File: src/rtl/frame_tx_scheduler_if.sv
`default_nettype none
// ============================================================================
// Module      : frame_tx_scheduler_if
// Description : Bundle of frame-entry, command and EndDevice strobe signals
//               between the user logic (master) and the transmit scheduler
//               (slave).
// Revision    : 1.0 - initial release
// ============================================================================
interface frame_tx_scheduler_if #(
  parameter int FRAME_W   = 16,
  parameter int NUM_PORTS = 4,
  parameter int DEPTH     = 4
);
  localparam int CNT_W = $clog2(DEPTH) + 1;

  logic                 add_valid;
  logic [FRAME_W-1:0]   add_frame;
  logic [1:0]           add_src;
  logic                 add_ready;
  logic                 drop;
  logic                 send_start;
  logic                 flush;
  logic [FRAME_W-1:0]   tx_frame;
  logic [NUM_PORTS-1:0] tx_valid;
  logic                 busy;
  logic [CNT_W-1:0]     pending_count;

  // User side: queues frames and issues commands, observes the strobes.
  modport master (
    output add_valid, add_frame, add_src, send_start, flush,
    input  add_ready, drop, tx_frame, tx_valid, busy, pending_count
  );

  // Scheduler side.
  modport slave (
    input  add_valid, add_frame, add_src, send_start, flush,
    output add_ready, drop, tx_frame, tx_valid, busy, pending_count
  );
endinterface
`default_nettype wire

File: src/rtl/frame_tx_scheduler.sv
`default_nettype none
// ============================================================================
// Module      : frame_tx_scheduler
// Description : Buffers source-tagged frames in a small circular FIFO and,
//               on send_start, releases them one per TX_GAP cycles to the
//               owning EndDevice as a one-hot tx_valid strobe.
// Revision    : 1.0 - initial release
// ============================================================================
module frame_tx_scheduler #(
  parameter int DEPTH     = 4,
  parameter int FRAME_W   = 16,
  parameter int NUM_PORTS = 4,
  parameter int TX_GAP    = 24
) (
  input  logic                 clk,
  input  logic                 rst,
  frame_tx_scheduler_if.slave  bus
);

  localparam int PTR_W = $clog2(DEPTH);
  localparam int CNT_W = PTR_W + 1;
  localparam int GAP_W = $clog2(TX_GAP);
  localparam int ENT_W = 2 + FRAME_W;

  localparam logic [CNT_W-1:0] FULL_CNT   = CNT_W'(DEPTH);
  localparam logic [GAP_W-1:0] GAP_RELOAD = GAP_W'(TX_GAP - 1);

  typedef enum logic [0:0] {
    S_IDLE = 1'b0,
    S_GAP  = 1'b1
  } state_t;

  state_t               state_q,    state_d;
  logic [PTR_W-1:0]     wr_ptr_q,   wr_ptr_d;
  logic [PTR_W-1:0]     rd_ptr_q,   rd_ptr_d;
  logic [CNT_W-1:0]     count_q,    count_d;
  logic [GAP_W-1:0]     gap_cnt_q,  gap_cnt_d;
  logic [FRAME_W-1:0]   tx_frame_q, tx_frame_d;
  logic [NUM_PORTS-1:0] tx_valid_q, tx_valid_d;
  logic                 drop_q,     drop_d;

  logic [ENT_W-1:0]     mem_q [DEPTH];

  logic                 fifo_full;
  logic                 fifo_empty;
  logic                 push;
  logic                 pop;
  logic [1:0]           head_src;
  logic [FRAME_W-1:0]   head_frame;
  logic [NUM_PORTS-1:0] head_onehot;

  assign {head_src, head_frame} = mem_q[rd_ptr_q];

  // One-hot port select decoded from the head entry's source tag.
  generate
    for (genvar gi = 0; gi < NUM_PORTS; gi++) begin : g_port_sel
      assign head_onehot[gi] = (head_src == 2'(gi));
    end
  endgenerate

  // FIFO status and push acceptance; fullness uses the registered count, so
  // a pop in the same cycle does not make room for a push.
  always_comb begin
    fifo_full  = (count_q == FULL_CNT);
    fifo_empty = (count_q == '0);
    push       = bus.add_valid && !bus.flush && !fifo_full;
    drop_d     = bus.add_valid && !bus.flush && fifo_full;
  end

  // Release scheduler: decides when to issue the head frame and spaces issues.
  always_comb begin
    state_d    = state_q;
    gap_cnt_d  = gap_cnt_q;
    tx_valid_d = '0;
    tx_frame_d = tx_frame_q;
    pop        = 1'b0;

    if (bus.flush) begin
      state_d   = S_IDLE;
      gap_cnt_d = '0;
    end else begin
      case (state_q)
        S_IDLE: begin
          if (bus.send_start && !fifo_empty) begin
            pop = 1'b1;
          end
        end
        S_GAP: begin
          if (gap_cnt_q != '0) begin
            gap_cnt_d = gap_cnt_q - 1'b1;
          end else if (!fifo_empty) begin
            pop = 1'b1;
          end else begin
            state_d = S_IDLE;
          end
        end
        default: state_d = S_IDLE;
      endcase
    end

    if (pop) begin
      tx_frame_d = head_frame;
      tx_valid_d = head_onehot;
      gap_cnt_d  = GAP_RELOAD;
      state_d    = S_GAP;
    end
  end

  // Pointer and occupancy update; flush empties the queue outright.
  always_comb begin
    if (bus.flush) begin
      wr_ptr_d = '0;
      rd_ptr_d = '0;
      count_d  = '0;
    end else begin
      wr_ptr_d = wr_ptr_q + PTR_W'(push);
      rd_ptr_d = rd_ptr_q + PTR_W'(pop);
      count_d  = count_q + CNT_W'(push) - CNT_W'(pop);
    end
  end

  // Control and output registers.
  always_ff @(posedge clk or posedge rst) begin
    if (rst) begin
      state_q    <= S_IDLE;
      wr_ptr_q   <= '0;
      rd_ptr_q   <= '0;
      count_q    <= '0;
      gap_cnt_q  <= '0;
      tx_frame_q <= '0;
      tx_valid_q <= '0;
      drop_q     <= 1'b0;
    end else begin
      state_q    <= state_d;
      wr_ptr_q   <= wr_ptr_d;
      rd_ptr_q   <= rd_ptr_d;
      count_q    <= count_d;
      gap_cnt_q  <= gap_cnt_d;
      tx_frame_q <= tx_frame_d;
      tx_valid_q <= tx_valid_d;
      drop_q     <= drop_d;
    end
  end

  // Frame storage; contents are meaningless until written, so no reset.
  always_ff @(posedge clk) begin
    if (push) begin
      mem_q[wr_ptr_q] <= {bus.add_src, bus.add_frame};
    end
  end

  assign bus.tx_frame      = tx_frame_q;
  assign bus.tx_valid      = tx_valid_q;
  assign bus.drop          = drop_q;
  assign bus.busy          = (state_q == S_GAP);
  assign bus.pending_count = count_q;
  assign bus.add_ready     = !fifo_full;

endmodule
`default_nettype wire

File: src/flat_wrapper.sv
// flat-port wrapper written by rule: the top's interface ports become plain ports
module frame_tx_scheduler_flat 
#(
  parameter int DEPTH     = 4,
  parameter int FRAME_W   = 16,
  parameter int NUM_PORTS = 4,
  parameter int TX_GAP    = 24
)
  (clk, rst, bus_add_valid, bus_add_frame, bus_add_src, bus_send_start, bus_flush, bus_add_ready, bus_drop, bus_tx_frame, bus_tx_valid, bus_busy, bus_pending_count);
  frame_tx_scheduler_if #(.FRAME_W(FRAME_W), .NUM_PORTS(NUM_PORTS), .DEPTH(DEPTH)) bus_i ();
  input  logic clk;
  input  logic rst;
  input wire logic [$bits(bus_i.add_valid)-1:0] bus_add_valid;
  input wire logic [$bits(bus_i.add_frame)-1:0] bus_add_frame;
  input wire logic [$bits(bus_i.add_src)-1:0] bus_add_src;
  input wire logic [$bits(bus_i.send_start)-1:0] bus_send_start;
  input wire logic [$bits(bus_i.flush)-1:0] bus_flush;
  output wire logic [$bits(bus_i.add_ready)-1:0] bus_add_ready;
  output wire logic [$bits(bus_i.drop)-1:0] bus_drop;
  output wire logic [$bits(bus_i.tx_frame)-1:0] bus_tx_frame;
  output wire logic [$bits(bus_i.tx_valid)-1:0] bus_tx_valid;
  output wire logic [$bits(bus_i.busy)-1:0] bus_busy;
  output wire logic [$bits(bus_i.pending_count)-1:0] bus_pending_count;
  assign bus_i.add_valid = bus_add_valid;
  assign bus_i.add_frame = bus_add_frame;
  assign bus_i.add_src = bus_add_src;
  assign bus_i.send_start = bus_send_start;
  assign bus_i.flush = bus_flush;
  assign bus_add_ready = bus_i.add_ready;
  assign bus_drop = bus_i.drop;
  assign bus_tx_frame = bus_i.tx_frame;
  assign bus_tx_valid = bus_i.tx_valid;
  assign bus_busy = bus_i.busy;
  assign bus_pending_count = bus_i.pending_count;
  frame_tx_scheduler #(.DEPTH(DEPTH), .FRAME_W(FRAME_W), .NUM_PORTS(NUM_PORTS), .TX_GAP(TX_GAP)) u_core (.clk(clk), .rst(rst), .bus(bus_i));
endmodule
File: config.mk
export PLATFORM = asap7
export DESIGN_NAME = frame_tx_scheduler_flat
export DESIGN_NICKNAME = d
export VERILOG_FILES = /design/src/rtl/frame_tx_scheduler_if.sv /design/src/rtl/frame_tx_scheduler.sv /design/src/flat_wrapper.sv
export SDC_FILE = /design/constraint.sdc
export NUM_CORES = 1
export LEC_CHECK = 0
export ABC_AREA = 1
export BUFFER_PORTS_ARGS = -buffer_cell BUFx2_ASAP7_75t_R
export CORE_MARGIN = 1
export CORE_UTILIZATION = 35
export CORNER = TC
export CTS_CLUSTER_SIZE = 8
export DETAILED_ROUTE_END_ITERATION = 12
export PLACE_DENSITY = 0.57
export SETUP_SLACK_MARGIN = 30.0
export SLEW_MARGIN = 20
export SYNTH_ARGS = -nofsm -noshare
export SYNTH_HDL_FRONTEND = slang
export SYNTH_SLANG_ARGS = --single-unit
File: constraint.sdc
# times in ps, capacitances in fF
create_clock -name clk -period 775 [get_ports clk]
set_clock_uncertainty 15 [all_clocks]
set_input_delay 155 -clock clk [delete_from_list [all_inputs] [get_ports clk]]
set_output_delay 155 -clock clk [all_outputs]
set_load 1 [all_outputs]
==> impl_results.md, run 1 <==
- GR Overflow Total: 0
- Flip-flop and latch count after synthesis: ~110
- Max Fclk: 2.23 GHz
- Worst-case vdd ir drop: between 1.5 and 2 mV
- Hold Buf Count CTS: 0
- Area grow syn2layout: 10.1%
- Slew Viols, Final: 0
- Final antenna-violating net count: 0
- Most frequent cells in the layout: 91 x INVx1, 91 x OAI21x1, 90 x AO21x1, 72 x DFFHQNx1, 48 x BUFx2
- Post-cts gate resize count: 0
- CP arrival: roughly 480 ps
- Die W: 16.5 µm
- IO buf count: 48
- Vias in the first global route: between 4000 and 5000
- First-pass GRT wire length: ~2.2 mm
- CTS tree: built
- Tcrit/Tclk final: between 50% and 60%
- Hold crit path type: reg -> reg
- Final wirelength: approximately 1.4 mm
- Nets: between 600 and 700
- Setup TNS Final: 0 ps
- IO Pins: between 40 and 50
- CP Launch Type: primary input
- Post-DR wirelength/cell: 1.92 µm
- Hpwl dp: 914 µm
- DRC viols: 0
- Status: complete, no violations
- Worst slew pin tran: about 210 ps
- Vias/cell: roughly 6.5
- CTS Buf Count: 9
- Share of layout cells above drive strength 1: between 20% and 30%
- Dpl ws: between 200 and 300 ps
- Clock Pin Slew Worst Setup and Hold Paths: between 20 and 30 ps
- CTS Buffer Depth: 2
- Yosys warns: 1
- CORE AREA: 207 µm²
- Total GRT Usage: 6.47%
- Post-Syn Instances: 550
- Max-cap violations: 0
- Worst-Skew Late Latency: about 69 ps
- RSZ-0062 raised after global routing: no
- Core Util, Final: 39.2%
- ANT cells: 0
- Hold slack: around 41 ps
- Count of different cell masters after synthesis: 31
- Sequential element share of the synthesized area: 45.9%
- CTS Sinks: approximately 110
- M3 routed WL: roughly 650 µm
- CP max FO: 21
- CTS root buf: BUFx4
- M2 wire length: a little under 600 µm
- # setup viols final: 0
- Hold Violations, Final: 0
- PwrDens: 7950 nW/µm²
- DR WL M4: approximately 120 µm
- Worst EP required: just over 800 ps
- Starting density of the core: between 30% and 40%
- Crit end category: flip-flop
- Avg Synthesized Cell Area: about 0.13 µm²
- Gpl congestion: ~0.52
- Final setup margin: 327 ps
- Die ar.: 273 µm²
- First-pass DRT Iterations: 3
- Tmin final: ~450 ps
- H-Tree Depth: 3
- Post-CTS Setup Inserts: 0
- Worst rel slew slack: about 34%
- Cell Area, Synth: roughly 74 µm²
- Row count: 53
- Leakage dissipation: 62.3 nW
- Die Y: between 15 and 20 µm
- Non-filler instance count after layout: slightly above 700
- Largest net degree at the start of global routing: 39
- FFs w/ async S/R, synth: approximately 32%
- Main synth FF type: DFFHQNx1
- Placed insts: 710
- CP Class: in -> reg
- Via count: around 4700
- Initial DRC count: 64
-- Yosys cell counts, types with 4 or more instances --
cell | instances | share of area (%)
AND2x2 | 5 | 0.59
AND3x1 | 6 | 0.71
AO21x1 | 90 | 11
AOI21x1 | 5 | 0.79
BUFx2 | 15 | 1.5
BUFx3 | 10 | 1.2
BUFx6f | 5 | 0.99
DFFASRHQNx1 | 34 | 17
DFFHQNx1 | 72 | 28
INVx1 | 91 | 5.4
NAND2x1 | 45 | 5.3
NAND2x2 | 4 | 0.79
NOR2x1 | 12 | 1.4
OA21x2 | 38 | 5.3
OAI21x1 | 91 | 14
-- per-stage QoR --
| stage | area (µm²) | power [W] |
|---|---|---|
| after floorplan | 75.2 | 0.000506 |
| after global placement | 79.0 | 0.000544 |
| after detailed placement | 79.0 | 0.000547 |
| after CTS | 81.2 | 0.000650 |
| after global routing | 81.2 | 0.000670 |
| final | 81.2 | 0.000645 |
-- area by class of cell --
class | instances | area [µm²]
clock buffers | 14 | 2.14
clock inverters | 1 | 0.102
fillers | 1015 | 126
inverters | 96 | 4.32
multi-input cells | 314 | 32.2
flip-flops and latches | 106 | 33.9
well taps | 106 | 3.09
tie cells | 34 | 1.49
repair buffers | 54 | 4.02
-- worst max-delay path, stage by stage --
cell and delay, ps:
BUFx2 35, INVx2 37, OAI21x1 19, NOR2x1 19
OAI21x1 64, XOR2x2 60, NOR2x1 15, FAx1 56
NOR2x1 15
-- final timing paths --
kind | cells after the start | slack [ps] | startpoint | endpoint
max in group asynchronous | 3 | 606 | rst | u_core.bus.tx_frame[5]
min in group asynchronous | 3 | 104 | rst | u_core.bus.tx_frame[12]
setup / recovery | 9 | 327 | bus_flush | u_core.bus.pending_count[1]
hold / removal | 1 | 41 | u_core.bus.tx_frame[6] | u_core.bus.tx_frame[6]
hold reg to reg | 1 | 41 | u_core.bus.tx_frame[6] | u_core.bus.tx_frame[6]
setup reg to reg | 4 | 357 | u_core.rd_ptr_q[1] | u_core.bus.tx_valid[2]
-- sequential cells by signal, summed over array words and instances, names as in the netlist --
| signal | flops |
|---|---|
| u_core.mem_q | 72 |
| u_core.bus.tx_frame | 16 |
| u_core.gap_cnt_q | 5 |
| u_core.bus.tx_valid | 4 |
| u_core.bus.pending_count | 3 |
| u_core.rd_ptr_q | 2 |
| u_core.wr_ptr_q | 2 |
| u_core.bus.busy | 1 |
| u_core.bus.drop | 1 |
-- logic make-up (layout without fill, tap and decap cells) --
| logic type | count (synthesis) | after routing | synth area share (%) |
|---|---|---|---|
| compound gates | 231 | 231 | 32.5 |
| xor+xnor | 3 | 3 | 0.652 |
| fa+ha+maj | 1 | 1 | 0.277 |
| buf+inv | 129 | 165 | 10.4 |
| flops | 106 | 106 | 45.9 |
| other cells | 1 | 34 | 0.0593 |
| simple gates | 79 | 79 | 10.2 |
-- metal layers --
| metal | part of all wire, % | global-route usage [%] |
|---|---|---|
| M2 | 42 | 14.8 |
| M3 | 47 | 12.7 |
| M4 | 8.3 | 2.65 |
| M5 | 2.5 | 1.50 |
| M6 | 0 | 0 |
| M7 | 0 | 0 |
-- report_power, final --
group	leakage (nW)	internal [W]	switching, W
registers	21.6	0.000249	0.0000414
logic	37.7	0.000119	0.000129
clock network	3.04	0.0000545	0.0000535
total	62.3	0.000422	0.000224
Power figures use the tool's default switching activity.
==> run 2: changes to the inputs <==
--- a/config.mk
+++ b/config.mk
@@ -12,7 +12,7 @@
 export CORNER = TC
 export CTS_CLUSTER_SIZE = 8
 export DETAILED_ROUTE_END_ITERATION = 12
-export PLACE_DENSITY = 0.57
+export PLACE_DENSITY = 0.58
 export SETUP_SLACK_MARGIN = 30.0
 export SLEW_MARGIN = 20
 export SYNTH_ARGS = -nofsm -noshare
==> constraint.sdc (replaced) <==
# times in ps, capacitances in fF
create_clock -name clk -period 400 [get_ports clk]
set_clock_uncertainty 15 [all_clocks]
set_input_delay 80 -clock clk [delete_from_list [all_inputs] [get_ports clk]]
set_output_delay 80 -clock clk [all_outputs]
set_load 1 [all_outputs]
==> run 2 against run 1 <==
Via count grew 2.8%. Combinational power rose by 100%. Non-clock buffer count grew 13. Highest routed layer unchanged.
==> impl_results.md, run 2 (synthesis gave the netlist of run 1 again) <==
- Status: complete, no violations
- Hold Path Origin: bus_add_frame[3]
- CP max stage cell: DFFASRHQNx1
- First-pass DRT Iterations: 4 (+1)
- CP Cell Sequence: BUFx3 -> INVx3 -> OR3x1 -> NAND3x2 -> NOR2x2 -> INVx2 -> BUFx6f -> AND3x1
- Hold depth: 2 (+1)
- Most flop-heavy register: u_core.mem_q
- CTS Buffer Depth: 2 (unchanged)
- CP Launch Type: flip-flop
- First-pass GRT wire length: 2.25 mm (+2.1%)
- GR Overflow Total: 0 (unchanged)
- Max reg flops: 72 (unchanged)
- Setup TNS Final: 0 ps (unchanged)
- Leakage dissipation: 64.9 nW (+4.2%)
- R2R setup slack: 52 ps (-305 ps)
- CP bufs+invs: 4 (+2)
- Gpl congestion: 0.530 (+1.4%)
- CTS Buf Count: 9 (unchanged)
- CP Class: reg -> reg
- Hold crit path type: in -> reg
- Largest net degree at the start of global routing: 43 (+10%)
- DRC viols: 0 (unchanged)
- Post-CTS Setup Inserts: 0 (unchanged)
- PwrDens: 15000 nW/µm² (+89%)
- Crit end category: flip-flop
- Die Y: 16.5 µm (unchanged)
- M2 wire length: 577 µm (-2.4%)
- # setup viols final: 0 (unchanged)
- DR WL M4: 111 µm (-4.3%)
- Nets: 652 (+2.0%)
- Placed insts: 719 (+1.3%)
- IO Pins: 49 (unchanged)
- CP arrival: 383 ps (-97 ps)
- Worst slew pin tran: 178 ps (-34.6 ps)
- Post-cts gate resize count: 0 (unchanged)
- Area grow syn2layout: 11.9%
- RR Endpoint: u_core.wr_ptr_q[0]
- Max Fclk: between 2 and 3 GHz
- ANT cells: 0 (unchanged)
- CORE AREA: 207 µm² (unchanged)
- Final instance area: 82.6 µm² (+1.7%)
- Hold Violations, Final: 0 (unchanged)
- IO buf count: 48 (unchanged)
- CTS root buf: BUFx4
- CTS tree: built
- Row count: 53 (unchanged)
- Worst-Skew Late Latency: 71 ps (+2 ps)
- Clock Pin Slew Worst Setup and Hold Paths: 34 ps (+4 ps)
- GR Layer Usage M3: 13.1% (+0.43 points)
- CTS Sinks: 106 (unchanged)
- Tcrit/Tclk final: roughly 87%
- Final wirelength: 1.40 mm (+0.72%)
- Share of layout cells above drive strength 1: 22.6% (+1.8 points)
- Total GRT Usage: 6.62% (+0.15 points)
- Hpwl dp: 946 µm (+3.5%)
- CP max FO: 13 (-38%)
- Hold endpoint: u_core.mem_q[2][3]
- Final antenna-violating net count: 0 (unchanged)
- M3 routed WL: 672 µm (+3.2%)
- Vias/cell: 6.52 (+0.81%)
- Most frequent cells in the layout: 91 x INVx1, 91 x OAI21x1, 90 x AO21x1, 72 x DFFHQNx1, 48 x BUFx2
- Post-DR wirelength/cell: 1.90 µm (-1.2%)
- Worst EP required: 435 ps (-372 ps)
- Worst rel slew slack: 44.4% (+11 points)
- Non-filler instance count after layout: 739 (+1.9%)
- Crit-path max cell delay: 59 ps (-5 ps)
- FF-to-FF path depth: 8 (+4)
- Critical R2R Launch: u_core.bus.pending_count[1]
- Max-cap violations: 0 (unchanged)
- Tmin final: 348 ps
- H-Tree Depth: 3 (unchanged)
- Delay-heaviest family, CP: simple AND/OR/NAND/NOR gates
- Initial DRC count: 65 (+1.6%)
- Worst-case vdd ir drop: 2.49 mV (+38%)
- M4 Track Usage GR: 1.42% (-1.2 points)
- Die ar.: 273 µm² (unchanged)
- Via count: 4815 (+2.8%)
- RSZ-0062 raised after global routing: no
- Die W: 16.5 µm (unchanged)
- Vias in the first global route: 4525 (+2.0%)
- GR peak layer: M2
- Hold Buf Count CTS: 0 (unchanged)
- Crit path from: u_core.bus.pending_count[1]
- Cell area after placement: 80.1 µm² (+1.4%)
- M2 Usage GRT: 15.5% (+0.68 points)
- Slew Viols, Final: 0 (unchanged)
- Starting density of the core: 35.6% (unchanged)
[run 2: worst max-delay path by stage]
stage,end,cells after the start
2_1_floorplan,u_core.bus.pending_count[1],10
3_3_place_gp,u_core.bus.pending_count[1],9
3_5_place_dp,u_core.bus.pending_count[1],9
4_1_cts,u_core.wr_ptr_q[0],7
5_1_grt,u_core.wr_ptr_q[0],7
6_report,u_core.wr_ptr_q[0],8
[run 2: metal layers]
metal | vias to the layer above | share of wire, %
M1 | 1895 | -
M2 | 2678 | 41
M3 | 205 | 48
M4 | 37 | 7.9
M5 | 0 | 3.0
M6 | 0 | 0
M7 | - | 0
[run 2: cell type report]
cell class,instances,area [µm²]
fill,1036,125
inverter,96,4.32
tie,34,1.49
sequential,106,33.9
tap,106,3.09
timing repair buffer,67,5.45
multi-input combinational,314,32.2
clock buffer,12,1.59
clock inverter,4,0.569
[run 2: through the flow]
step | power [W] | hold WS (ps) | setup WS [ps] | utilization (%)
3_5_place_dp | 0.00106 | 42.0 | 22.4 | 38.7
2_1_floorplan | 0.000980 | 39.8 | 30.1 | -
5_1_grt | 0.00129 | 10.4 | 41.0 | 39.9
6_report | 0.00124 | 14.7 | 51.9 | 39.9
3_3_place_gp | 0.00106 | 41.9 | 29.7 | 38.7
4_1_cts | 0.00124 | 14.8 | 41.9 | 39.7
[run 2: power by group]
group / total (W) / internal, W / switching, W
registers: 0.000557 / 0.000482 / 0.0000750
clock network: 0.000189 / 0.0000802 / 0.000109
logic: 0.000495 / 0.000238 / 0.000257
==> run 3: changes to the inputs <==
--- a/config.mk
+++ b/config.mk
@@ -12,8 +12,7 @@
 export CORNER = TC
 export CTS_CLUSTER_SIZE = 8
 export DETAILED_ROUTE_END_ITERATION = 12
-export PLACE_DENSITY = 0.58
-export SETUP_SLACK_MARGIN = 30.0
+export SETUP_SLACK_MARGIN = 15.0
 export SLEW_MARGIN = 20
 export SYNTH_ARGS = -nofsm -noshare
 export SYNTH_HDL_FRONTEND = slang
==> run 3 against run 2 <==
Sequential cell count is the same. Cell count shrank 0.41%. Sequential power is essentially flat. Setup slack gained 4.0 ps. Global-route usage shrank 0.091 points. Critical path depth is the same. Clock power shrank 18%. Sequential share of layout area grew 0.50 points. Clock-buffer cell count grew 1. Non-clock buffer count shrank 3. Critical endpoint is now u_core.wr_ptr_q[1]. Final area shrank 1.2%.
==> impl_results.md, run 3 (synthesis gave the netlist of run 1 again) <==
- # setup viols final: 0 (unchanged)
- Leakage dissipation: 63.4 nW (-2.4%)
- Multi-input gate area: 32.2 µm² (unchanged)
- Dpl ws: 48.7 ps (+26.3 ps)
- Fill count: 1039 (+0.29%)
- GR Overflow Total: 0 (unchanged)
- Worst rel slew slack: 48.5% (+4.1 points)
- Setup TNS Final: 0 ps (unchanged)
- IO buf count: 48 (unchanged)
- Final wirelength: 1.38 mm (-1.5%)
- CTS tree: built
- Max Fclk: 2.91 GHz (+1.2%)
- Slew Viols, Final: 0 (unchanged)
- CTS root buf: BUFx4
- Share of layout cells above drive strength 1: 22.1% (-0.53 points)
- Largest net degree at the start of global routing: 38 (-12%)
- Post-CTS Setup Inserts: 0 (unchanged)
- CP Class: reg -> reg
- M2 wire length: 562 µm (-2.6%)
- Worst-Skew Late Latency: 67 ps (-4 ps)
- Max reg flops: 72 (unchanged)
- Initial DRC count: 65 (unchanged)
- Crit end category: flip-flop
- Final antenna-violating net count: 0 (unchanged)
- CP bufs+invs: 3 (-1)
- Hold Buf Count CTS: 0 (unchanged)
- DR WL M4: 103 µm (-7.2%)
- CP max stage cell: DFFASRHQNx1
- Status: complete, no violations
- IO Pins: 49 (unchanged)
- H-Tree Depth: 3 (unchanged)
- Crit-path max cell delay: 90 ps (+31 ps)
- Sequential Area: 33.9 µm² (unchanged)
- Gpl congestion: 0.526 (-0.77%)
- Worst-case vdd ir drop: 2.87 mV (+15%)
- RSZ-0062 raised after global routing: no
- Die Y: 16.5 µm (unchanged)
- Hold crit path type: in -> reg
- First-pass GRT wire length: 2.23 mm (-0.93%)
- Hold Violations, Final: 0 (unchanged)
- ANT cells: 0 (unchanged)
- Worst slew pin tran: 165 ps (-13.1 ps)
- Vias in the first global route: 4520 (-0.11%)
- CP max FO: 37 (+24)
- CORE AREA: 207 µm² (unchanged)
- DRC viols: 0 (unchanged)
- Tcrit/Tclk final: 86.0% (-1.0 points)
- CP Cell Sequence: INVx3 -> OR3x1 -> NAND3x2 -> NOR2x2 -> INVx2 -> BUFx6f -> NAND2x1 -> AOI21x1
- Tmin final: 344 ps (-4.00 ps)
- CTS Buffer Depth: 2 (unchanged)
- Area grow syn2layout: 10.6%
- Max-cap violations: 0 (unchanged)
- Core Util, Final: 39.4% (-0.48 points)
- Hpwl dp: 967 µm (+2.2%)
- CP arrival: 376 ps (-8 ps)
- Most frequent cells in the layout: 92 x INVx1, 91 x OAI21x1, 90 x AO21x1, 72 x DFFHQNx1, 50 x BUFx2
- Via count: 4734 (-1.7%)
- First-pass DRT Iterations: 4 (unchanged)
- Row count: 53 (unchanged)
- Die W: 16.5 µm (unchanged)
- Worst EP required: 432 ps (-4 ps)
- M3 routed WL: 669 µm (-0.45%)
- Most flop-heavy register: u_core.mem_q
- Post-cts gate resize count: 0 (unchanged)
- Starting density of the core: 35.6% (unchanged)
- Total GRT Usage: 6.53% (-0.091 points)
- Post-DR wirelength/cell: 1.88 µm (-1.1%)
- Final setup margin: 55.9 ps (+4.00 ps)
- Nets: 649 (-0.46%)
- CTS Sinks: 106 (unchanged)
- CP Launch Type: flip-flop
- CTS Buf Count: 9 (unchanged)
- Most common cell after layout, fill and taps aside: INVx1
- PwrDens: 14700 nW/µm² (-2.0%)
- Die ar.: 273 µm² (unchanged)
- Delay-heaviest family, CP: simple AND/OR/NAND/NOR gates
- Clock Pin Slew Worst Setup and Hold Paths: 29 ps (-4 ps)
- Vias/cell: 6.43 (-1.3%)
==> run 3: changes by cell type in the layout (fill, tap and decap cells not counted) <==
| cell | before | now |
|---|---|---|
| BUFx6f | 5 | 4 |
| BUFx3 | 14 | 12 |
| INVx5 | 1 | 0 |
| BUFx2 | 48 | 50 |
| CKINVDCx5p33 | 1 | 0 |
| INVx1 | 91 | 92 |
| BUFx24 | 1 | 0 |
==> run 3: final cells by class <==
| class | count | share of cell area [%] |
|---|---|---|
| Inverter | 96 | 5.29 |
| Tap cell | 106 | 3.79 |
| Multi-Input combinational cell | 314 | 39.4 |
| Sequential cell | 106 | 41.5 |
| Clock inverter | 3 | 0.232 |
| Timing Repair Buffer | 64 | 6.29 |
| Tie cell | 34 | 1.82 |
| Clock buffer | 13 | 1.59 |
==> run 3: power breakdown <==
group	total, W	switching, W	internal (W)
logic	0.000485	0.000251	0.000234
registers	0.000560	0.0000785	0.000482
clock network	0.000155	0.0000981	0.0000572
total	0.00120	0.000428	0.000773
==> run 3: worst paths after layout <==
kind	start	endpoint	slack, ps	depth (start not counted)
min in group asynchronous	rst	u_core.gap_cnt_q[1]	25	2
max in group asynchronous	rst	u_core.bus.tx_frame[14]	249	3
setup / recovery	u_core.bus.pending_count[1]	u_core.wr_ptr_q[1]	56	8
setup reg to reg	u_core.bus.pending_count[1]	u_core.wr_ptr_q[1]	56	8
hold / removal	bus_add_src[0]	u_core.mem_q[0][16]	20	2
hold reg to reg	u_core.bus.tx_frame[5]	u_core.bus.tx_frame[5]	40	1
==> run 3: metrics by stage <==
step	instance area, µm²	total power (W)	hold slack (ps)	cells
3_3_place_gp	80.1	0.00106	41.8	720
2_1_floorplan	75.2	0.000980	39.8	583
3_5_place_dp	80.1	0.00106	42.1	720
4_1_cts	81.6	0.00121	17.3	736
5_1_grt	81.6	0.00125	15.3	736
6_report	81.6	0.00120	19.9	736
==> run 3: metal layers <==
layer | vias up | global-route usage (%) | part of all wire (%)
M1 | 1889 | - | -
M2 | 2639 | 14.4 | 41
M3 | 161 | 13.2 | 48
M4 | 45 | 1.91 | 7.4
M5 | 0 | 2.39 | 3.4
M6 | 0 | 0 | 0
M7 | - | 0 | 0
